This design was run with a modified .lib file in place of the original IHP SG13G2 PDK's. Gate delays, capacitances and power were changed (see the excerpt below), so these are not the results of the original IHP SG13G2. The PDK's .lef, .gds and wire RC files are unchanged.

### src/rtl/calc_pkg.sv
// -----------------------------------------------------------------------------
// calc_pkg
// Shared declarations for the calculator datapath: converter state encoding,
// the width of one BCD digit, and a helper that computes how many decimal
// digits are needed to represent every value of a given binary width.
// No ports (package).
// -----------------------------------------------------------------------------
package calc_pkg;

    typedef enum logic [1:0] {
        IDLE,
        SHIFT,
        DONE
    } conv_state_t;

    localparam int BCD_W = 4;

    // Smallest digit count d such that 10^d > 2^width - 1.
    function automatic int bcd_digits(input int width);
        longint unsigned max_val;
        longint unsigned pow10;
        int              d;
        max_val = (64'd1 << width) - 64'd1;
        pow10   = 64'd10;
        d       = 1;
        while (pow10 <= max_val) begin
            pow10 = pow10 * 64'd10;
            d     = d + 1;
        end
        return d;
    endfunction

endpackage

### src/rtl/bcd_adjust.sv
// -----------------------------------------------------------------------------
// bcd_adjust
// Combinational "add 3" correction step of the double-dabble algorithm.
// Every nibble of the accumulator that is 5 or more gets 3 added, so that the
// following left shift carries correctly into the next decimal digit.
//
// Ports:
//   acc       in   BCD_W*DIGITS  accumulator before the shift
//   adjusted  out  BCD_W*DIGITS  accumulator with per-nibble correction
// -----------------------------------------------------------------------------
module bcd_adjust
    import calc_pkg::*;
#(
    parameter int DIGITS = 5
) (
    input  logic [BCD_W*DIGITS-1:0] acc,
    output logic [BCD_W*DIGITS-1:0] adjusted
);

    // Each nibble is corrected independently; the 4-bit add never carries out
    // because a nibble is at most 9 before correction.
    always_comb begin
        adjusted = '0;
        for (int i = 0; i < DIGITS; i++) begin
            if (acc[i*BCD_W +: BCD_W] >= 4'd5) begin
                adjusted[i*BCD_W +: BCD_W] = acc[i*BCD_W +: BCD_W] + 4'd3;
            end else begin
                adjusted[i*BCD_W +: BCD_W] = acc[i*BCD_W +: BCD_W];
            end
        end
    end

endmodule

### src/rtl/bcd_converter.sv
// -----------------------------------------------------------------------------
// bcd_converter
// Sequential binary-to-BCD converter (shift-and-add-3), one bit per clock.
// Accepts an unsigned WIDTH-bit value over a valid/ready handshake and presents
// packed BCD digits plus a leading-zero blanking mask until consumed.
//
// Ports:
//   clk        in   1             system clock, rising edge
//   rst        in   1             synchronous active-high reset
//   in_valid   in   1             bin holds a value to convert
//   in_ready   out  1             converter can accept a value
//   bin        in   WIDTH         unsigned value to convert
//   out_valid  out  1             bcd/digit_en hold a finished conversion
//   out_ready  in   1             downstream consumes the result
//   bcd        out  4*DIGITS      packed BCD, nibble 0 is least significant
//   digit_en   out  DIGITS        per-digit display enable
//   busy       out  1             conversion in progress
// -----------------------------------------------------------------------------
module bcd_converter
    import calc_pkg::*;
#(
    parameter int WIDTH  = 16,
    parameter int DIGITS = 5
) (
    input  logic                    clk,
    input  logic                    rst,
    input  logic                    in_valid,
    output logic                    in_ready,
    input  logic [WIDTH-1:0]        bin,
    output logic                    out_valid,
    input  logic                    out_ready,
    output logic [BCD_W*DIGITS-1:0] bcd,
    output logic [DIGITS-1:0]       digit_en,
    output logic                    busy
);

    localparam int ACC_W = BCD_W * DIGITS;
    localparam int CNT_W = $clog2(WIDTH + 1);

    generate
        if (DIGITS < bcd_digits(WIDTH)) begin : g_digits_check
            $error("bcd_converter: DIGITS too small for WIDTH");
        end
    endgenerate

    conv_state_t       state;
    conv_state_t       next_state;
    logic [WIDTH-1:0]  shreg;
    logic [WIDTH-1:0]  next_sh;
    logic [ACC_W-1:0]  acc;
    logic [ACC_W-1:0]  adj;
    logic [ACC_W-1:0]  next_acc;
    logic              unused_carry;
    logic [CNT_W-1:0]  count;
    logic [ACC_W-1:0]  bcd_q;
    logic [DIGITS-1:0] en_q;
    logic [DIGITS-1:0] next_en;
    logic              nonzero_seen;

    bcd_adjust #(
        .DIGITS (DIGITS)
    ) u_adjust (
        .acc      (acc),
        .adjusted (adj)
    );

    // The bit shifted out of the top digit is always zero when DIGITS is
    // large enough, so it is simply dropped.
    assign {unused_carry, next_acc, next_sh} = {adj, shreg, 1'b0};

    // Blanking mask: a digit is shown if it or any more significant digit is
    // nonzero; digit 0 is always shown so zero displays as "0".
    always_comb begin
        next_en      = '0;
        nonzero_seen = 1'b0;
        for (int i = DIGITS - 1; i >= 0; i--) begin
            nonzero_seen = nonzero_seen | (next_acc[i*BCD_W +: BCD_W] != '0);
            next_en[i]   = nonzero_seen;
        end
        next_en[0] = 1'b1;
    end

    // State register.
    always_ff @(posedge clk) begin
        if (rst) begin
            state <= IDLE;
        end else begin
            state <= next_state;
        end
    end

    // Next-state logic. Leaving DONE always passes through IDLE, so a new
    // value is never accepted in the same cycle as the result handoff.
    always_comb begin
        next_state = state;
        case (state)
            IDLE:    if (in_valid)              next_state = SHIFT;
            SHIFT:   if (count == CNT_W'(1))    next_state = DONE;
            DONE:    if (out_ready)             next_state = IDLE;
            default:                            next_state = IDLE;
        endcase
    end

    // Datapath: capture, shift-and-add-3, and the output register that only
    // changes on the final shift so partial results are never displayed.
    always_ff @(posedge clk) begin
        if (rst) begin
            shreg <= '0;
            acc   <= '0;
            count <= '0;
            bcd_q <= '0;
            en_q  <= DIGITS'(1);
        end else begin
            case (state)
                IDLE: begin
                    if (in_valid) begin
                        shreg <= bin;
                        acc   <= '0;
                        count <= CNT_W'(WIDTH);
                    end
                end
                SHIFT: begin
                    acc   <= next_acc;
                    shreg <= next_sh;
                    count <= count - CNT_W'(1);
                    if (count == CNT_W'(1)) begin
                        bcd_q <= next_acc;
                        en_q  <= next_en;
                    end
                end
                default: begin
                end
            endcase
        end
    end

    assign in_ready  = (state == IDLE) && !rst;
    assign busy      = (state == SHIFT);
    assign out_valid = (state == DONE);
    assign bcd       = bcd_q;
    assign digit_en  = en_q;

endmodule

### config.mk
export PLATFORM = ihp-sg13g2
export DESIGN_NAME = bcd_converter
export DESIGN_NICKNAME = d
export VERILOG_FILES = /design/src/rtl/calc_pkg.sv /design/src/rtl/bcd_adjust.sv /design/src/rtl/bcd_converter.sv
export SDC_FILE = /design/constraint.sdc
export NUM_CORES = 1
export LEC_CHECK = 0
export BUFFER_PORTS_ARGS = -buffer_cell sg13g2_buf_2
export CAP_MARGIN = 20
export CORE_ASPECT_RATIO = 0.7
export CORE_MARGIN = 20
export CORE_UTILIZATION = 59
export DETAILED_ROUTE_END_ITERATION = 8
export LIB_FILES = /design/modified/sg13g2_stdcell_typ_1p20V_25C.lib
export PLACE_DENSITY = 0.79
export SLEW_MARGIN = 15
export SYNTH_ARGS = -nofsm -noshare
export SYNTH_HDL_FRONTEND = slang
export SYNTH_SLANG_ARGS = --single-unit
### constraint.sdc
create_clock -name clk -period 2.4 [get_ports clk]
set_input_delay 0 -clock clk [delete_from_list [all_inputs] [get_ports clk]]
set_output_delay 0 -clock clk [all_outputs]
set_load 0.05 [all_outputs]
### ihp-sg13g2_excerpts/config.mk
# Excerpt of ihp-sg13g2/config.mk
# A value set with ?= is a default, which the design's own settings replace.
export DONT_USE_CELLS += \
sg13g2_lgcp_1 \
sg13g2_sighold \
sg13g2_slgcp_1 \
sg13g2_dfrbp_2
export MIN_ROUTING_LAYER    ?= Metal2
export MAX_ROUTING_LAYER    ?= Metal5
### ihp-sg13g2_excerpts/tech.lef
# Excerpt of ihp-sg13g2/lef/sg13g2_tech.lef
LAYER Metal2
  TYPE ROUTING ;
  DIRECTION VERTICAL ;
  PITCH 0.48 ;
  WIDTH 0.20 ;
END Metal2
LAYER Metal3
  TYPE ROUTING ;
  DIRECTION HORIZONTAL ;
  PITCH 0.42 ;
  WIDTH 0.20 ;
END Metal3
LAYER Metal4
  TYPE ROUTING ;
  DIRECTION VERTICAL ;
  PITCH 0.48 ;
  WIDTH 0.20 ;
END Metal4
LAYER Metal5
  TYPE ROUTING ;
  DIRECTION HORIZONTAL ;
  PITCH 0.42 ;
  WIDTH 0.20 ;
END Metal5
# Excerpt of ihp-sg13g2/lef/sg13g2_stdcell.lef
SITE CoreSite
  CLASS CORE ;
  SIZE 0.48 BY 3.78 ;
END CoreSite
### ihp-sg13g2_excerpts/setRC.tcl
# Excerpt of ihp-sg13g2/setRC.tcl
# kohm/um and pF/um, for estimates until the routed wires are extracted.
set_layer_rc -layer Metal2 -resistance 2.53519E-03 -capacitance 1.69121E-04
set_layer_rc -layer Metal3 -resistance 1.54329E-03 -capacitance 1.82832E-04
set_layer_rc -layer Metal4 -resistance 6.31424E-04 -capacitance 1.66454E-04
set_layer_rc -layer Metal5 -resistance 6.84051E-04 -capacitance 8.57431E-05
set_wire_rc -signal -resistance 2.07259E-03 -capacitance 1.73072E-04
set_wire_rc -clock -resistance 2.48603E-03 -capacitance 1.44812E-04
### ihp-sg13g2_excerpts/modified/cells.lib
/* modified .lib: these are not the original PDK's values */
/* Excerpt of the modified library that the flow read. It holds, for a selection of cell families,
   the type with the most instances after synthesis of the first run. It also covers part of the
   worst setup path after layout of the first run. Some of that path's arcs have their delay table,
   with only the index points near the path's slews and loads. Where several tables fit an arc's
   edges, the slowest sets its delay; tables that set no delay on this path are left out. Further
   tables are examples, with their first few index points only. Everything else is left out. */
/* /design/modified/sg13g2_stdcell_typ_1p20V_25C.lib (modified) */
library (sg13g2_stdcell_typ_1p20V_25C) {
  delay_model : table_lookup;
  capacitive_load_unit (1,pf);
  leakage_power_unit : "1pW";
  time_unit : "1ns";
  voltage_unit : "1V";
  nom_voltage : 1.2;
  power_lut_template (POWER_7x7ds1) {
    variable_1 : input_transition_time;
    variable_2 : total_output_net_capacitance;
  }
  lu_table_template (TIMING_DELAY_7x7ds1) {
    variable_1 : input_net_transition;
    variable_2 : total_output_net_capacitance;
  }
  power_lut_template (passive_POWER_7x1ds1) {
    variable_1 : input_transition_time;
  }
  cell (sg13g2_a21oi_1) {
    area : 9.072;
    pin (Y) {
      direction : "output";
      function : "!((A1*A2)+B1)";
      timing () {
        related_pin : "B1";
        timing_sense : negative_unate;
        timing_type : combinational;
        when : "(A1 * !A2)";
        cell_rise (TIMING_DELAY_7x7ds1) {
          index_1 ("0.0186, 0.0966");
          index_2 ("0.001, 0.0234");
          values ( \
            "0.0460219, 0.184997", \
            "0.0743332, 0.221644" \
          );
        }
      }
    }
    pin (A1) {
      direction : "input";
      capacitance : 0.00337559;
    }
    pin (A2) {
      direction : "input";
      capacitance : 0.00341543;
    }
    pin (B1) {
      direction : "input";
      capacitance : 0.00322368;
    }
  }
  cell (sg13g2_a22oi_1) {
    area : 10.8486;
    cell_leakage_power : 262.455;
    pin (Y) {
      direction : "output";
      function : "!((A1*A2)+(B1*B2))";
    }
    pin (A1) {
      direction : "input";
      capacitance : 0.00347604;
    }
    pin (A2) {
      direction : "input";
      capacitance : 0.00346717;
    }
    pin (B1) {
      direction : "input";
      capacitance : 0.00340241;
    }
    pin (B2) {
      direction : "input";
      capacitance : 0.00337724;
    }
  }
  cell (sg13g2_and2_1) {
    area : 9.072;
    cell_leakage_power : 247.698;
    pin (X) {
      direction : "output";
      function : "(A*B)";
      timing () {
        related_pin : "A";
        timing_sense : positive_unate;
        timing_type : combinational;
        cell_rise (TIMING_DELAY_7x7ds1) {
          index_1 ("0.0186, 0.0966");
          index_2 ("0.001, 0.0234, 0.039");
          values ( \
            "0.08022, 0.163449, 0.21633", \
            "0.11917, 0.203576, 0.256365" \
          );
        }
      }
    }
    pin (A) {
      direction : "input";
      capacitance : 0.0019832;
    }
    pin (B) {
      direction : "input";
      capacitance : 0.00197817;
    }
  }
  cell (sg13g2_buf_1) {
    area : 7.2576;
    cell_leakage_power : 257.039;
    pin (X) {
      direction : "output";
      function : "A";
    }
    pin (A) {
      direction : "input";
      capacitance : 0.00199178;
    }
  }
  cell (sg13g2_dfrbpq_1) {
    area : 48.9888;
    cell_leakage_power : 811.72;
    pin (Q) {
      direction : "output";
      function : "IQ";
      timing () {
        related_pin : "CLK";
        timing_sense : non_unate;
        timing_type : rising_edge;
        cell_rise (TIMING_DELAY_7x7ds1) {
          index_1 ("0.0186, 0.0966");
          index_2 ("0.0234, 0.039, 0.0648");
          values ( \
            "0.268083, 0.320495, 0.407458", \
            "0.314239, 0.366792, 0.453322" \
          );
        }
      }
    }
    pin (CLK) {
      direction : "input";
      capacitance : 0.00285277;
      internal_power () {
        rise_power (passive_POWER_7x1ds1) {
          index_1 ("0.0186, 0.0966, 0.174");
          values ( \
            "0.013919, 0.0134322, 0.0134655" \
          );
        }
      }
    }
    pin (D) {
      direction : "input";
      capacitance : 0.00146221;
    }
    pin (RESET_B) {
      direction : "input";
      capacitance : 0.00523926;
    }
    ff (IQ,IQN) {
      clear : "RESET_B'";
      clocked_on : "CLK";
      next_state : "D";
    }
  }
  cell (sg13g2_dlygate4sd3_1) {
    area : 16.3296;
    pin (X) {
      direction : "output";
      function : "A";
      timing () {
        related_pin : "A";
        timing_sense : positive_unate;
        timing_type : combinational;
        cell_fall (TIMING_DELAY_7x7ds1) {
          index_1 ("0.0186, 0.0966");
          index_2 ("0.001, 0.0234, 0.039");
          values ( \
            "0.340983, 0.415199, 0.4527", \
            "0.381971, 0.456164, 0.493173" \
          );
        }
      }
    }
    pin (A) {
      direction : "input";
      capacitance : 0.00132154;
    }
  }
  cell (sg13g2_inv_1) {
    area : 5.4432;
    cell_leakage_power : 137.347;
    pin (Y) {
      direction : "output";
      function : "!(A)";
      timing () {
        related_pin : "A";
        timing_sense : negative_unate;
        timing_type : combinational;
        cell_rise (TIMING_DELAY_7x7ds1) {
          index_1 ("0.0186, 0.0966, 0.174");
          index_2 ("0.001, 0.0234");
          values ( \
            "0.0222099, 0.0916887", \
            "0.0430201, 0.137569", \
            "0.053416, 0.173912" \
          );
        }
      }
    }
    pin (A) {
      direction : "input";
      capacitance : 0.00223661;
    }
  }
  cell (sg13g2_mux2_1) {
    area : 18.144;
    cell_leakage_power : 438.483;
    pin (X) {
      direction : "output";
      function : "(!S*A0)+(S*A1)";
      timing () {
        related_pin : "A0";
        timing_sense : positive_unate;
        timing_type : combinational;
        cell_rise (TIMING_DELAY_7x7ds1) {
          index_1 ("0.0186, 0.0966, 0.174");
          index_2 ("0.001, 0.0234");
          values ( \
            "0.0645429, 0.122237", \
            "0.0935559, 0.151521", \
            "0.113299, 0.171994" \
          );
        }
      }
      internal_power () {
        related_pin : "S";
        rise_power (POWER_7x7ds1) {
          index_1 ("0.0186, 0.0966, 0.174");
          index_2 ("0.001, 0.0234");
          values ( \
            "0.00943984, 0.00983566", \
            "0.00934485, 0.0097206", \
            "0.0093124, 0.00961452" \
          );
        }
      }
    }
    pin (A0) {
      direction : "input";
      capacitance : 0.00233566;
    }
    pin (A1) {
      direction : "input";
      capacitance : 0.00242307;
    }
    pin (S) {
      direction : "input";
      capacitance : 0.00424226;
    }
  }
  cell (sg13g2_nand2_1) {
    area : 7.2576;
    cell_leakage_power : 178.74;
    pin (Y) {
      direction : "output";
      function : "!(A*B)";
    }
    pin (A) {
      direction : "input";
      capacitance : 0.00219331;
    }
    pin (B) {
      direction : "input";
      capacitance : 0.00226337;
    }
  }
  cell (sg13g2_nand3b_1) {
    area : 12.7008;
    pin (Y) {
      direction : "output";
      function : "!(!A_N*B*C)";
      timing () {
        related_pin : "A_N";
        timing_sense : positive_unate;
        timing_type : combinational;
        cell_rise (TIMING_DELAY_7x7ds1) {
          index_1 ("0.0186, 0.0966, 0.174");
          index_2 ("0.001, 0.0234");
          values ( \
            "0.0439263, 0.0956", \
            "0.0706776, 0.122858", \
            "0.0876664, 0.1402" \
          );
        }
      }
    }
    pin (A_N) {
      direction : "input";
      capacitance : 0.00168915;
    }
    pin (B) {
      direction : "input";
      capacitance : 0.00225955;
    }
    pin (C) {
      direction : "input";
      capacitance : 0.00227228;
    }
  }
  cell (sg13g2_nor2_1) {
    area : 7.2576;
    cell_leakage_power : 179.115;
    pin (Y) {
      direction : "output";
      function : "!(A+B)";
      timing () {
        related_pin : "B";
        timing_sense : negative_unate;
        timing_type : combinational;
        cell_fall (TIMING_DELAY_7x7ds1) {
          index_1 ("0.0186, 0.0966");
          index_2 ("0.001, 0.0234");
          values ( \
            "0.0217193, 0.0730032", \
            "0.0427645, 0.118583" \
          );
        }
      }
      internal_power () {
        related_pin : "B";
        rise_power (POWER_7x7ds1) {
          index_1 ("0.0186, 0.0966");
          index_2 ("0.001, 0.0234, 0.039");
          values ( \
            "0.00176056, 0.00208986, 0.00209184", \
            "0.00169482, 0.00189022, 0.00191822" \
          );
        }
      }
    }
    pin (A) {
      direction : "input";
      capacitance : 0.00346638;
    }
    pin (B) {
      direction : "input";
      capacitance : 0.00332773;
    }
  }
  cell (sg13g2_o21ai_1) {
    area : 9.072;
    cell_leakage_power : 183.628;
    pin (Y) {
      direction : "output";
      function : "!((A1+A2)*B1)";
      timing () {
        related_pin : "A1";
        timing_sense : negative_unate;
        timing_type : combinational;
        cell_rise (TIMING_DELAY_7x7ds1) {
          index_1 ("0.0186, 0.0966");
          index_2 ("0.001, 0.0234, 0.039");
          values ( \
            "0.0775361, 0.259407, 0.383941", \
            "0.110604, 0.296997, 0.42186" \
          );
        }
      }
    }
    pin (A1) {
      direction : "input";
      capacitance : 0.00364127;
    }
    pin (A2) {
      direction : "input";
      capacitance : 0.00360785;
    }
    pin (B1) {
      direction : "input";
      capacitance : 0.0034664;
    }
  }
  cell (sg13g2_or2_1) {
    area : 9.072;
    cell_leakage_power : 201.066;
    pin (X) {
      direction : "output";
      function : "(A+B)";
      timing () {
        related_pin : "A";
        timing_sense : positive_unate;
        timing_type : combinational;
        cell_rise (TIMING_DELAY_7x7ds1) {
          index_1 ("0.0186, 0.0966");
          index_2 ("0.001, 0.0234, 0.039");
          values ( \
            "0.0484754, 0.105213, 0.142566", \
            "0.0804361, 0.137624, 0.175022" \
          );
        }
      }
    }
    pin (A) {
      direction : "input";
      capacitance : 0.00286375;
    }
    pin (B) {
      direction : "input";
      capacitance : 0.00266466;
    }
  }
  cell (sg13g2_tiehi) {
    area : 7.2576;
    cell_leakage_power : 71.4213;
    pin (L_HI) {
      direction : "output";
      function : "1";
    }
  }
  cell (sg13g2_xnor2_1) {
    area : 14.5152;
    cell_leakage_power : 329.156;
    pin (Y) {
      direction : "output";
      function : "!(A^B)";
      timing () {
        related_pin : "A";
        timing_sense : non_unate;
        timing_type : combinational;
        cell_rise (TIMING_DELAY_7x7ds1) {
          index_1 ("0.0186, 0.0966");
          index_2 ("0.001, 0.0234, 0.039");
          values ( \
            "0.0620116, 0.212513, 0.315036", \
            "0.0934091, 0.249185, 0.352122" \
          );
        }
      }
    }
    pin (A) {
      direction : "input";
      capacitance : 0.00494718;
    }
    pin (B) {
      direction : "input";
      capacitance : 0.00447771;
    }
  }
}
Results with the modified .lib:
Yosys cells after proc, flatten, opt, wreduce, memory -nomap -nowiden
Index checks and enable logic that the tools add are counted. Widths: inputs -> output; s select.

Reduce and logical (&&, ||, !) cells: 11. $lt $le $gt $ge: 5. Add/sub/neg operators: 6. Muxes and demuxes: 15. Bitwise operators: 3. Eq/ne operators: 6.

Operators by type and width (number): $pmux 20 s2 (1); $pmux 16 s2 (1); $ge 4x3->1 const B (5); $mux 20 (1); $add 4x2->4 const B (4); $mux 16 (1); $mux 4 (4); $reduce_bool 4->1 (4); $pmux 5 s2 (1); $mux 2 (3); $pmux 2 s3 (1); $eq 5x1->1 const B (1); $mux 5 (1); $sub 5x1->5 const B (1); $ne 2x1->1 const B (2); $reduce_and 2->1 (2); $add 3x2->3 const B (1); $mux 3 (1); $or 1x1->1 (3); $reduce_and 3->1 (1); $eq 2x1->1 const B (1); $eq 2x2->1 const B (1); $logic_not 2->1 (1); $ne 2x2->1 const B (1); 3 further kinds (3).

Output and inout port bits: 28. Input port bits: 20. Flip-flop bits (word level): 67. Word-level logic and storage cells: 52.

Logic depth before layout (Yosys ltp)
Gate-level depths: netlist of the first run.

Word-level depth: 6. Gate-level depth with buffers: 8. Depth with buffers taken out: 5.

Modules after synthesis
A second synthesis of the first run with hierarchy kept.

Cells, all modules: 370. Area, all modules: 6106.5 sq um.

By module, submodules not included: bcd_converter (sequential area each 3282.2 sq um, area each 5513.2 sq um, cells an instance 308, times used 1); bcd_adjust (sequential area each 0.0 sq um, area each 593.3 sq um, cells an instance 62, times used 1).

Least setup slack after synthesis of the first run
Ideal clock, no wire load.

Path kind: register to register. Start point: register acc[12]. End point: register en_q[1] (netlist: digit_en[1]). Buffers on the path: 0. Data arrival time: 874 ps. Clock period less this slack: 1040 ps. Required time: 2234 ps. Cell stages (with the launch flop): 6. Path slack: 1360 ps. Cell sequence: dfrbpq_1 > o21ai_1 > xnor2_1 > or2_1 > nor4_2 > a221oi_1.

Cells in the longest elaborated chain, start to end: 6.

Ends and longest elaborated chain: start: declaration (RTL line bcd_converter.sv:50) `logic [ACC_W-1:0] acc;`; start signal: assignment (RTL line bcd_converter.sv:123) `acc <= next_acc;`; $add 4x2->4 / $ge 4x3->1 (equally long branches) (RTL line bcd_adjust.sv:26, bcd_adjust.sv:25); $mux 4 * (RTL line bcd_adjust.sv:25) `if (acc[i*BCD_W +: BCD_W] >= 4'd5) begin`; $reduce_bool 4->1 (RTL line bcd_converter.sv:77) `nonzero_seen = nonzero_seen | (next_acc[i*BCD_W +: BCD_W] != '0);`; $or 1x1->1 * (3 in series) (RTL line bcd_converter.sv:77); end signal: assignment (RTL line bcd_converter.sv:128) `en_q <= next_en;`; end: declaration (RTL line bcd_converter.sv:56) `logic [DIGITS-1:0] en_q;`.

Mark *: on every way between the ends. The rest lies on a longest branch, timed or not. A chain may end at the register's enable or synchronous reset.

Final worst setup path of the first run
Start point: register state[1]. End point: register shreg[0].

Cells in the longest elaborated chain, start to end: 3.

Ends and longest elaborated chain: start: declaration (RTL line bcd_converter.sv:46) `conv_state_t state;`; start signal: assignment (RTL line bcd_converter.sv:88) `state <= next_state;`; $eq 2x1->1 / $logic_not 2->1 (equally long branches) (RTL line bcd_converter.sv:114) `case (state)`; $reduce_bool 2->1 (no source line) / $ne 2x2->1 (equally long branches); $reduce_and 2->1 (no source line); end signal: assignment (RTL line bcd_converter.sv:117) `shreg <= bin;`; end signal: assignment (RTL line bcd_converter.sv:124) `shreg <= next_sh;`; end: declaration (RTL line bcd_converter.sv:48) `logic [WIDTH-1:0] shreg;`.

Several ways; a longest one is shown, not always the timed one.

The excerpt's cells in the synthesized netlist of the first run
Instances and area: nor2_1 (number 88, area of all instances 638.7 sq um); dfrbpq_1 (number 67, area of all instances 3282.2 sq um); nand2_1 (number 27, area of all instances 196.0 sq um); a22oi_1 (number 23, area of all instances 249.5 sq um); a21oi_1 (number 22, area of all instances 199.6 sq um); mux2_1 (number 18, area of all instances 326.6 sq um); o21ai_1 (number 17, area of all instances 154.2 sq um); buf_1 (number 17, area of all instances 123.4 sq um); inv_1 (number 8, area of all instances 43.5 sq um); and2_1 (number 5, area of all instances 45.4 sq um); or2_1 (number 5, area of all instances 45.4 sq um); xnor2_1 (number 4, area of all instances 58.1 sq um); nand3b_1 (number 1, area of all instances 12.7 sq um); tiehi (number 1, area of all instances 7.3 sq um); types not in the excerpt (14) (number 90, area of all instances 974.3 sq um); total (number 393, area of all instances 6356.8 sq um).

Slew, load and delay along the final worst setup path of the first run
Loads are pin plus wire capacitance. Wire resistance can move a delay away from a plain table lookup.

Path kind: register to register. Launch clock arrival: 0.3004 ns.

Arcs: dfrbpq_1 (arc CLK to Q, edges rise to rise, wire delay to the input 0.0000 ns, slew at the input 0.0310 ns, output load 0.0248 pF, cell delay 0.2800 ns, output arrival 0.5804 ns); buf_1 (arc A to X, edges rise to rise, wire delay to the input 0.0001 ns, slew at the input 0.1290 ns, output load 0.0333 pF, cell delay 0.1762 ns, output arrival 0.7568 ns); nand3b_1 (arc A_N to Y, edges rise to rise, wire delay to the input 0.0008 ns, slew at the input 0.1347 ns, output load 0.0019 pF, cell delay 0.0810 ns, output arrival 0.8386 ns); dlygate4sd3_1 (arc A to X, edges rise to rise, wire delay to the input 0.0000 ns, slew at the input 0.0246 ns, output load 0.0043 pF, cell delay 0.3416 ns, output arrival 1.1803 ns); a21oi_1 (arc A2 to Y, edges rise to fall, wire delay to the input 0.0000 ns, slew at the input 0.0371 ns, output load 0.0040 pF, cell delay 0.0659 ns, output arrival 1.2462 ns); dlygate4sd3_1 (arc A to X, edges fall to fall, wire delay to the input 0.0000 ns, slew at the input 0.0537 ns, output load 0.0059 pF, cell delay 0.3757 ns, output arrival 1.6219 ns); a21oi_1 (arc B1 to Y, edges fall to rise, wire delay to the input 0.0001 ns, slew at the input 0.0427 ns, output load 0.0045 pF, cell delay 0.0768 ns, output arrival 1.6988 ns); nor2_1 (arc B to Y, edges rise to fall, wire delay to the input 0.0000 ns, slew at the input 0.0719 ns, output load 0.0049 pF, cell delay 0.0478 ns, output arrival 1.7467 ns).

Data arrival time: 1.7468 ns. Required time: 2.5558 ns. Path slack: 0.8091 ns.

Results with the modified .lib:
==> results of run 1 <==
[state kept, by name (all words and copies together), names as in the netlist]
name / cells
acc: 20
count: 5
bcd: 20
shreg: 16
state: 2
digit_en: 4
[layer usage]
layer | GRT usage [%] | share of wire [%]
Metal5 | 0 | 0
Metal4 | 0.0222 | 3.4
Metal3 | 11.9 | 42
Metal2 | 21.0 | 55
[power breakdown]
group / switching [mW] / internal (mW)
Combinational: 0.124 / 0.0806
Clock: 0.321 / 0.589
Sequential: 0.0186 / 1.97
Total: 0.463 / 2.64
[cells in the final DEF (no fill, tap or decap)]
cell type / n
nand2b_1: 9
xnor2_1: 4
or2_1: 5
dfrbpq_1: 67
nor4_1: 2
a21o_1: 5
buf_1: 36
mux2_1: 18
a22oi_1: 23
buf_2: 46
nor3_1: 41
a221oi_1: 3
and2_1: 5
nand2_1: 27
buf_8: 16
o21ai_1: 17
nor2_1: 88
mux2_2: 1
buf_4: 14
nor4_2: 2
a21oi_1: 22
tiehi: 68
nand3b_1: 1
inv_1: 8
inv_2: 1
dlygate4sd3_1: 20
nor2b_1: 6
nand3_1: 3
nor2_2: 1
[worst max-delay path by stage]
stage / start / end / slack (ps)
2_1_floorplan: acc[12]$_SDFFE_PP0P_ / digit_en[1]$_SDFFE_PP0P_ / 1360
3_3_place_gp: state[1]$_SDFFE_PP0P_ / acc[7]$_SDFFE_PP0P_ / 1030
3_5_place_dp: state[1]$_SDFFE_PP0P_ / acc[7]$_SDFFE_PP0P_ / 960
4_1_cts: state[1]$_SDFFE_PP0P_ / shreg[0]$_SDFFE_PP0P_ / 840
5_1_grt: state[1]$_SDFFE_PP0P_ / shreg[0]$_SDFFE_PP0P_ / 740
6_report: state[1]$_SDFFE_PP0P_ / shreg[0]$_SDFFE_PP0P_ / 810
[worst min-delay path: stages]
cell	delay (ps)
buf_2	60
nor2_1	140
nor4_1	90
[final cells by class]
type                       count  area, um^2
sequential                    67        3280
clock buffer                  30         581
inverter                       9        50.8
multi-input combinational    283        2670
fill                         418        2220
timing repair buffer         102        1010
tie                           68         494
[cell families (layout without fill, tap and decap cells)]
family,count (synthesis),after routing,synth area share [%]
other,1,68,0.114
AO/OA/AOI/OAI,70,70,11.2
buffers and inverters,42,141,6.34
XOR/XNOR,4,4,0.913
flip-flops,67,67,51.6
AND/OR/NAND/NOR,190,190,24.4
multiplexers,19,19,5.45
[metrics by stage]
step                      cells  worst slack, ps  hold slack, ps  utilization [%]
after CTS                   559              845            16.9             78.4
final                       559              809            28.6             78.4
after floorplan             460             1360             140                -
after detailed placement    509              961             163             69.6
after global routing        559              738            27.4             78.4
after global placement      509             1030             159             69.6
==> impl_metrics.json, run 1 <==
{
  "status": "finished with violations",
  "violations": "fanout limit",
  "worst-path-buf-inv": 3,
  "tap_cells": 0,
  "ys_seq_area_share_pct": 51.6,
  "tightestPinTransition_ps": 255,
  "io_buffers": 46,
  "viasPerCell": 5.53,
  "netlist_area_um2": 6360,
  "place.gp.congestion": 0.486,
  "ir_drop_mv": 6.80,
  "ff2ff_path_depth": 7,
  "hold_path_class": "in -> reg",
  "synth.most_common_cell": "nor2_1",
  "initial_core_util_pct": 61.7,
  "holdPathEnd": "state[0]$_SDFFE_PP0P_",
  "worstHoldPathCells": 3,
  "routedWlPerCell_um": 21.2,
  "synth_seq_cells": 67,
  "fin_nets": 568,
  "die_w_um": 164,
  "cts.path.max_buffers": 2,
  "hold_viol_final": 0,
  "r2r_slack_ps": 810,
  "synth_top_area_share_pct": 51.6,
  "crit_type": "reg -> reg",
  "die_h_um": 127,
  "critical_path_cell_count": 7,
  "drv_cap": 0,
  "drt_iter0_markers": 153,
  "r2r-start": "state[1]$_SDFFE_PP0P_",
  "synth_warnings": 1,
  "cts_root_buf": "buf_4",
  "cts.htree.levels": 4,
  "finalCritPeriodShare_pct": 66.3,
  "finalSetupTns_ps": 0,
  "coreArea_um2": 10300,
  "holdBufCountCts": 20,
  "metal2_length_mm": 6.47,
  "syn_to_final_growth_pct": 27.1,
  "numCtsBuffers": 17,
  "clkTransAtPathRegs_ps": 30,
  "cts.sinks": 67,
  "drive_gt1_share_pct": 14.5,
  "finalPower_mw": 3.10,
  "antenna_found_initial": 0,
  "grt_pass1_wl_mm": 18.8,
  "clock_latency_ps": 300,
  "drv_slew": 0,
  "timing.rr.end": "shreg[0]$_SDFFE_PP0P_",
  "ys_top_cells_by_area": "dfrbpq_1 52%, nor2_1 10%, nor3_1 5.9%, mux2_1 5.1%, a22oi_1 3.9%",
  "fin_area_um2": 8080,
  "max_stage_delay_ps": 380,
  "drt-total-wl_mm": 11.8,
  "end_kind": "flip-flop",
  "floorplan.rows": 22,
  "grt_pass1_vias": 3085,
  "worstPathCellList": "buf_1 > nand3b_1 > dlygate4sd3_1 > a21oi_1 > dlygate4sd3_1 > a21oi_1 > nor2_1",
  "drcViolationCount": 0,
  "routed-wl-metal4_um": 397,
  "p_leak_nw": 314,
  "setup_viol": 0,
  "dp_hpwl_mm": 8.70,
  "grt_max_degree": 17,
  "antenna_cells": 0,
  "synthCells": 393,
  "die-area_um2": 20800,
  "syn_area_per_cell_um2": 16.2,
  "cts_resized": 0,
  "maxSlewHeadroom_pct": 89.8,
  "grt_setup_unrepaired": "false",
  "cp_max_fo": 6,
  "required_ps": 2560,
  "fmax_mhz": 629,
  "fin_crit_ps": 1590,
  "io_pins": 48,
  "synth_ff_type": "dfrbpq_1",
  "cts_setup_buffers": 0,
  "vias": 3091,
  "p_per_area_nw_per_um2": 384,
  "worst_path_max_delay_cell": "dlygate4sd3_1",
  "start_kind": "flip-flop",
  "cts_tree": "done",
  "synth_top_area_cell": "dfrbpq_1",
  "hp-start": "in_valid",
  "antenna_left": 0,
  "first_pass_iters": 5,
  "crit_family": "buffers and inverters",
  "drv_fanout": 1,
  "grt.overflow.total": 0,
  "arrival_ps": 1750,
  "placed_cell_area_um2": 7170,
  "synth.distinct_cells": 28,
  "synthTopCellsByCount": "88 x nor2_1, 67 x dfrbpq_1, 41 x nor3_1, 27 x nand2_1, 23 x a22oi_1",
  "grt_util_all_layers_pct": 7.96,
  "wl_metal3_mm": 4.98,
  "skew_ps": 3.13
}
Note: power is estimated with default switching activity, not from simulation.
==> run 2, diff against run 1 <==
--- a/config.mk
+++ b/config.mk
@@ -9,10 +9,10 @@
 export CAP_MARGIN = 20
 export CORE_ASPECT_RATIO = 0.7
 export CORE_MARGIN = 20
-export CORE_UTILIZATION = 59
+export CORE_UTILIZATION = 52
 export DETAILED_ROUTE_END_ITERATION = 8
 export LIB_FILES = /design/modified/sg13g2_stdcell_typ_1p20V_25C.lib
-export PLACE_DENSITY = 0.79
+export PLACE_DENSITY = 0.74
 export SLEW_MARGIN = 15
 export SYNTH_ARGS = -nofsm -noshare
 export SYNTH_HDL_FRONTEND = slang
==> constraint.sdc (replaced) <==
create_clock -name clk -period 1.4 [get_ports clk]
set_input_delay 0 -clock clk [delete_from_list [all_inputs] [get_ports clk]]
set_output_delay 0 -clock clk [all_outputs]
set_load 0.05 [all_outputs]
Results with the modified .lib:
==> run 2 against run 1 <==
The flow still finishes with violations (fanout limit). Combinational power up 73%. Worst setup slack got worse by 660 ps. Largest cell class unchanged. Global-route usage down 0.44 points.
==> impl_metrics.json, run 2 (synthesized netlist as in run 1, its figures left out) <==
{
  "status": "finished with violations",
  "violations": "fanout limit",
  "p_leak_nw": 397,
  "coreArea_um2": 11500,
  "holdPathEnd": "shreg[1]$_SDFFE_PP0P_",
  "io_buffers": 46,
  "die_h_um": 133,
  "fin_nets": 570,
  "cts_root_buf": "buf_4",
  "grt_pass1_vias": 3226,
  "drcViolationCount": 0,
  "timing.rr.end": "acc[5]$_SDFFE_PP0P_",
  "grt_pass1_wl_mm": 19.5,
  "floorplan.rows": 23,
  "antenna_cells": 0,
  "fin_crit_ps": 1250,
  "r2r_slack_ps": 150,
  "fmax_mhz": 798,
  "p_per_area_nw_per_um2": 658,
  "layout_common_cells": "88 x nor2_1, 68 x tiehi, 67 x dfrbpq_1, 47 x buf_2, 41 x nor3_1",
  "worstHoldPathCells": 4,
  "postLayoutCoreUtil_pct": 70.5,
  "vias": 3128,
  "place.gp.congestion": 0.481,
  "cts_tree": "done",
  "die_w_um": 172,
  "finalCritPeriodShare_pct": 89.5,
  "end_kind": "output port",
  "clkTransAtPathRegs_ps": 30,
  "crit_type": "reg -> out",
  "cts.path.max_buffers": 2,
  "first_pass_iters": 4,
  "crit_path_frequent_cell": "buf_1",
  "drt_iter0_markers": 183,
  "syn_to_final_growth_pct": 27.2,
  "worst_path_max_delay_cell": "dfrbpq_1",
  "finalPower_mw": 5.32,
  "drive_gt1_share_pct": 14.8,
  "r2r-start": "state[1]$_SDFFE_PP0P_",
  "dp_hpwl_mm": 8.84,
  "crit_family": "buffers and inverters",
  "clock_latency_ps": 300,
  "cts.htree.levels": 4,
  "worst-path-buf-inv": 4,
  "cp_max_fo": 8,
  "numCtsBuffers": 17,
  "setup_viol": 0,
  "placed_cells": 512,
  "tightestPinTransition_ps": 252,
  "finalNonFillerCells": 561,
  "maxSlewHeadroom_pct": 89.9,
  "start_kind": "flip-flop",
  "grt.overflow.total": 0,
  "drv_fanout": 1,
  "drt-total-wl_mm": 12.2,
  "layout_commonest_cell": "nor2_1",
  "worstPathCellList": "nand2b_1 > inv_2 > buf_1 > buf_1 > buf_2",
  "io_pins": 48,
  "ir_drop_mv": 6.80,
  "routedWlPerCell_um": 21.7,
  "cts.sinks": 67,
  "grt_util_all_layers_pct": 7.52,
  "hold_path_class": "in -> reg",
  "viasPerCell": 5.58,
  "initial_core_util_pct": 55.4,
  "cts_setup_buffers": 0,
  "die-area_um2": 22800,
  "max_stage_delay_ps": 280,
  "skew_ps": 3.63,
  "tap_cells": 0,
  "grt_max_degree": 17,
  "hp-start": "bin[1]",
  "grt_setup_unrepaired": "false",
  "hold_viol_final": 0,
  "drv_cap": 0,
  "antenna_left": 0,
  "antenna_found_initial": 0,
  "arrival_ps": 1250,
  "drv_slew": 0,
  "finalSetupTns_ps": 0,
  "ff2ff_path_depth": 5,
  "required_ps": 1400
}
[run 2: timing repair]
action / in CTS / in global routing
gates resized for setup: 0 / 1
hold endpoints to repair: 18 / 0
hold buffers: 19 / 0
endpoints found under the setup margin: 0 / 6
[run 2: worst reg2reg max path, stage by stage, from the launching register on]
cell      delay [ps]
dfrbpq_1         300
buf_1            170
or2_1            180
buf_1            220
a22oi_1          140
nor2_1            80
[run 2: through the flow]
stage | area, um^2 | setup slack (ps) | hold WS (ps)
floorplan | 6840 | 360 | 140
global placement | 7190 | 198 | 178
detailed placement | 7190 | 135 | 190
CTS | 8080 | 81.9 | 1.48
global route | 8090 | 12.7 | 18.6
finish | 8090 | 148 | 11.0
[run 2: report_power, final]
| part | internal (mW) | total [mW] | switching [mW] |
|---|---|---|---|
| clock network | 1.01 | 1.56 | 0.549 |
| registers | 3.38 | 3.41 | 0.0324 |
| logic | 0.139 | 0.353 | 0.214 |
[run 2: routing by layer]
metal   wire length [um]  part of all wire (%)  track usage (%)
Metal5                50                  0.41                0
Metal4               755                   6.2            0.435
Metal3              5010                    41             11.4
Metal2              6380                    52             19.1
[run 2: how the worst max path moves through the flow]
stage | from | slack [ps] | depth (start not counted) | end
final | state[1]$_SDFFE_PP0P_ | 150 | 5 | busy
after CTS | count[0]$_SDFFE_PP0P_ | 80 | 6 | bcd[9]$_SDFFE_PP0P_
after global routing | state[1]$_SDFFE_PP0P_ | 10 | 5 | busy
after detailed placement | count[0]$_SDFFE_PP0P_ | 130 | 6 | bcd[9]$_SDFFE_PP0P_
after floorplan | acc[12]$_SDFFE_PP0P_ | 360 | 5 | digit_en[1]$_SDFFE_PP0P_
after global placement | state[1]$_SDFFE_PP0P_ | 200 | 5 | acc[7]$_SDFFE_PP0P_
[run 2: final cells by class]
class / instances / area, um^2
fillers: 549 / 3390
flip-flops and latches: 67 / 3280
multi-input cells: 283 / 2670
repair buffers: 104 / 1010
clock buffers: 30 / 581
tie cells: 68 / 494
inverters: 9 / 50.8
==> run 3, diff against run 2 <==
--- a/config.mk
+++ b/config.mk
@@ -5,11 +5,12 @@
 export SDC_FILE = /design/constraint.sdc
 export NUM_CORES = 1
 export LEC_CHECK = 0
+export ABC_AREA = 1
 export BUFFER_PORTS_ARGS = -buffer_cell sg13g2_buf_2
 export CAP_MARGIN = 20
 export CORE_ASPECT_RATIO = 0.7
 export CORE_MARGIN = 20
-export CORE_UTILIZATION = 52
+export CORE_UTILIZATION = 53
 export DETAILED_ROUTE_END_ITERATION = 8
 export LIB_FILES = /design/modified/sg13g2_stdcell_typ_1p20V_25C.lib
 export PLACE_DENSITY = 0.74
Results with the modified .lib:
==> run 3 against run 2 <==
The run still ends with fanout limit unresolved. Non-clock buffer count decreased by 10. Critical path type is now reg -> reg. Combinational power about the same. Largest power group unchanged. Cell count increased by 16%. Highest routed layer is now Metal4. Register-to-register slack got worse by 20 ps. Worst setup slack got worse by 24 ps. Global-route usage decreased by 0.058 points.
==> impl_metrics.json, run 3 <==
{
  "setup_viol": 0,
  "fin_area_um2": 8380,
  "ys_seq_area_share_pct": 49.4,
  "synthTopCellsByCount": "127 x nand2_1, 103 x inv_1, 67 x dfrbpq_1, 58 x o21ai_1, 31 x nand3_1",
  "fin_nets": 661,
  "drcViolationCount": 0,
  "fin_crit_ps": 1280,
  "io_pins": 48,
  "layout_commonest_cell": "nand2_1",
  "tightestPinTransition_ps": 224,
  "p_per_area_nw_per_um2": 636,
  "crit_type": "reg -> reg",
  "grt_setup_unrepaired": "false",
  "required_ps": 1550,
  "syn_to_final_growth_pct": 26.2,
  "routedWlPerCell_um": 19.0,
  "worst_path_max_delay_cell": "dfrbpq_1",
  "tap_cells": 0,
  "antenna_cells": 0,
  "antenna_left": 0,
  "io_buffers": 46,
  "grt.metal2_usage_pct": 19.0,
  "synth_top_area_share_pct": 49.4,
  "p_sw_mw": 0.808,
  "drt_iter0_markers": 236,
  "cts_tree": "done",
  "synth_seq_cells": 67,
  "arrival_ps": 1420,
  "drt-total-wl_mm": 12.4,
  "die_w_um": 174,
  "finalCritPeriodShare_pct": 91.2,
  "first_pass_iters": 5,
  "synth_top_area_cell": "dfrbpq_1",
  "crit_path_frequent_cell": "buf_1",
  "grt_max_degree": 17,
  "max_stage_delay_ps": 250,
  "clkPwrFrac_pct": 29.5,
  "numCtsBuffers": 17,
  "grt.overflow.total": 0,
  "die-area_um2": 23200,
  "syn_area_per_cell_um2": 13.7,
  "drv_fanout": 1,
  "synth.distinct_cells": 27,
  "synthCells": 483,
  "drv_cap": 0,
  "synth_warnings": 1,
  "ys_top_cells_by_area": "dfrbpq_1 49%, nand2_1 14%, inv_1 8.4%, o21ai_1 7.9%, nand3_1 4.2%",
  "clock_latency_ps": 300,
  "viasPerCell": 5.07,
  "maxSlewHeadroom_pct": 91.1,
  "end_kind": "flip-flop",
  "grt_pass1_vias": 3325,
  "p_leak_nw": 424,
  "violations": "fanout limit",
  "fmax_mhz": 783,
  "pwr-share-comb_pct": 6.6,
  "use_metal3_pct": 11.7,
  "top_usage_layer": "Metal2",
  "die_h_um": 134,
  "cp_max_fo": 8,
  "drv_slew": 0,
  "place.gp.congestion": 0.500,
  "grtUsagemetal4_pct": 0.141,
  "crit_path_start": "state[1]$_SDFFE_PP0P_",
  "placed_cell_area_um2": 7510,
  "initial_core_util_pct": 54.9,
  "ir_drop_mv": 12.3,
  "vias": 3308,
  "cts_root_buf": "buf_4",
  "seq_power_share_pct": 63.9,
  "grt_pass1_wl_mm": 19.8,
  "netlist_area_um2": 6640,
  "swShare_pct": 15.2,
  "skew_ps": 3.52,
  "finalSetupTns_ps": 0,
  "clkTransAtPathRegs_ps": 30,
  "drive_gt1_share_pct": 14.1,
  "antenna_found_initial": 0,
  "internal_power_mw": 4.53,
  "hp-start": "in_valid",
  "coreArea_um2": 12100,
  "cts.sinks": 67,
  "status": "finished with violations",
  "floorplan.rows": 24,
  "hold_viol_final": 0,
  "grt_util_all_layers_pct": 7.46,
  "cts.htree.levels": 4,
  "synth_ff_type": "dfrbpq_1",
  "dp_hpwl_mm": 9.47,
  "layout_common_cells": "126 x nand2_1, 103 x inv_1, 68 x tiehi, 67 x dfrbpq_1, 58 x o21ai_1",
  "hold_path_class": "in -> reg",
  "worstPathCellList": "inv_4 > nand2_2 > buf_1 > nand2_2 > buf_1 > buf_1 > o21ai_1 > a21oi_1",
  "start_kind": "flip-flop",
  "synth.most_common_cell": "nand2_1",
  "cts.path.max_buffers": 2,
  "r2r-start": "state[1]$_SDFFE_PP0P_"
}
==> run 3: worst paths after layout <==
path / end / slack, ps / cells past startpoint
worst min-delay path: state[0]$_SDFFE_PP0P_ / 30 / 5
worst min register to register: bcd[16]$_SDFFE_PP0P_ / 370 / 3
worst max register to register: shreg[8]$_SDFFE_PP0P_ / 120 / 8
worst max-delay path: shreg[8]$_SDFFE_PP0P_ / 120 / 8
==> run 3: metrics by stage <==
step           setup WS (ps)  util, %  cells  hold WS [ps]  total power [mW]
6_report                 123     69.2    652          25.2              5.33
3_3_place_gp             192     62.1    604           194              3.75
4_1_cts                 23.6     69.0    650          5.52              5.35
5_1_grt                 6.12     69.2    652          15.5              5.49
2_1_floorplan            429        -    550           116              3.67
3_5_place_dp            47.6     62.1    604           188              3.76
==> run 3: repair_timing <==
item                                   4_1_cts  5_1_grt
hold buffers                                16        0
endpoints found under the hold margin       17        0
setup buffers                                0        3
setup endpoints to repair                    0       13
gates resized for setup                      0        2
==> run 3: layer usage <==
metal / part of all wire (%) / routed length, um
Metal5: 0 / 0
Metal2: 53 / 6590
Metal4: 3.4 / 421
Metal3: 43 / 5350
==> run 3: logic make-up (layout without fill, tap and decap cells) <==
family / count (synthesis) / after routing / share of synthesized area, %
AO/OA/AOI/OAI: 82 / 82 / 11.6
XOR/XNOR: 1 / 1 / 0.219
buffers and inverters: 131 / 233 / 13.3
flip-flops: 67 / 67 / 49.4
multiplexers: 9 / 9 / 2.46
other: 1 / 68 / 0.109
AND/OR/NAND/NOR: 192 / 192 / 22.9
==> run 3: cell type report <==
type | instances | area, um^2
clock buffer | 30 | 581
fill | 618 | 3720
inverter | 109 | 619
multi-input combinational | 284 | 2470
sequential | 67 | 3280
tie | 68 | 494
timing repair buffer | 94 | 938
==> run 3: worst max-delay path: cells and delay by family, from the launching register on <==
| family | cells | cell delay [ps] |
|---|---|---|
| buf+inv | 4 | 500 |
| compound gates | 2 | 220 |
| simple gates | 2 | 150 |
| flops | 1 | 250 |
==> run 3: power groups by stage <==
stage               Sequential (mW)  Combinational (mW)  Clock [mW]
global route                   3.41               0.393        1.68
floorplan                      3.47               0.209           0
CTS                            3.41               0.346        1.60
global placement               3.44               0.312           0
detailed placement             3.44               0.320           0
finish                         3.41               0.351        1.57
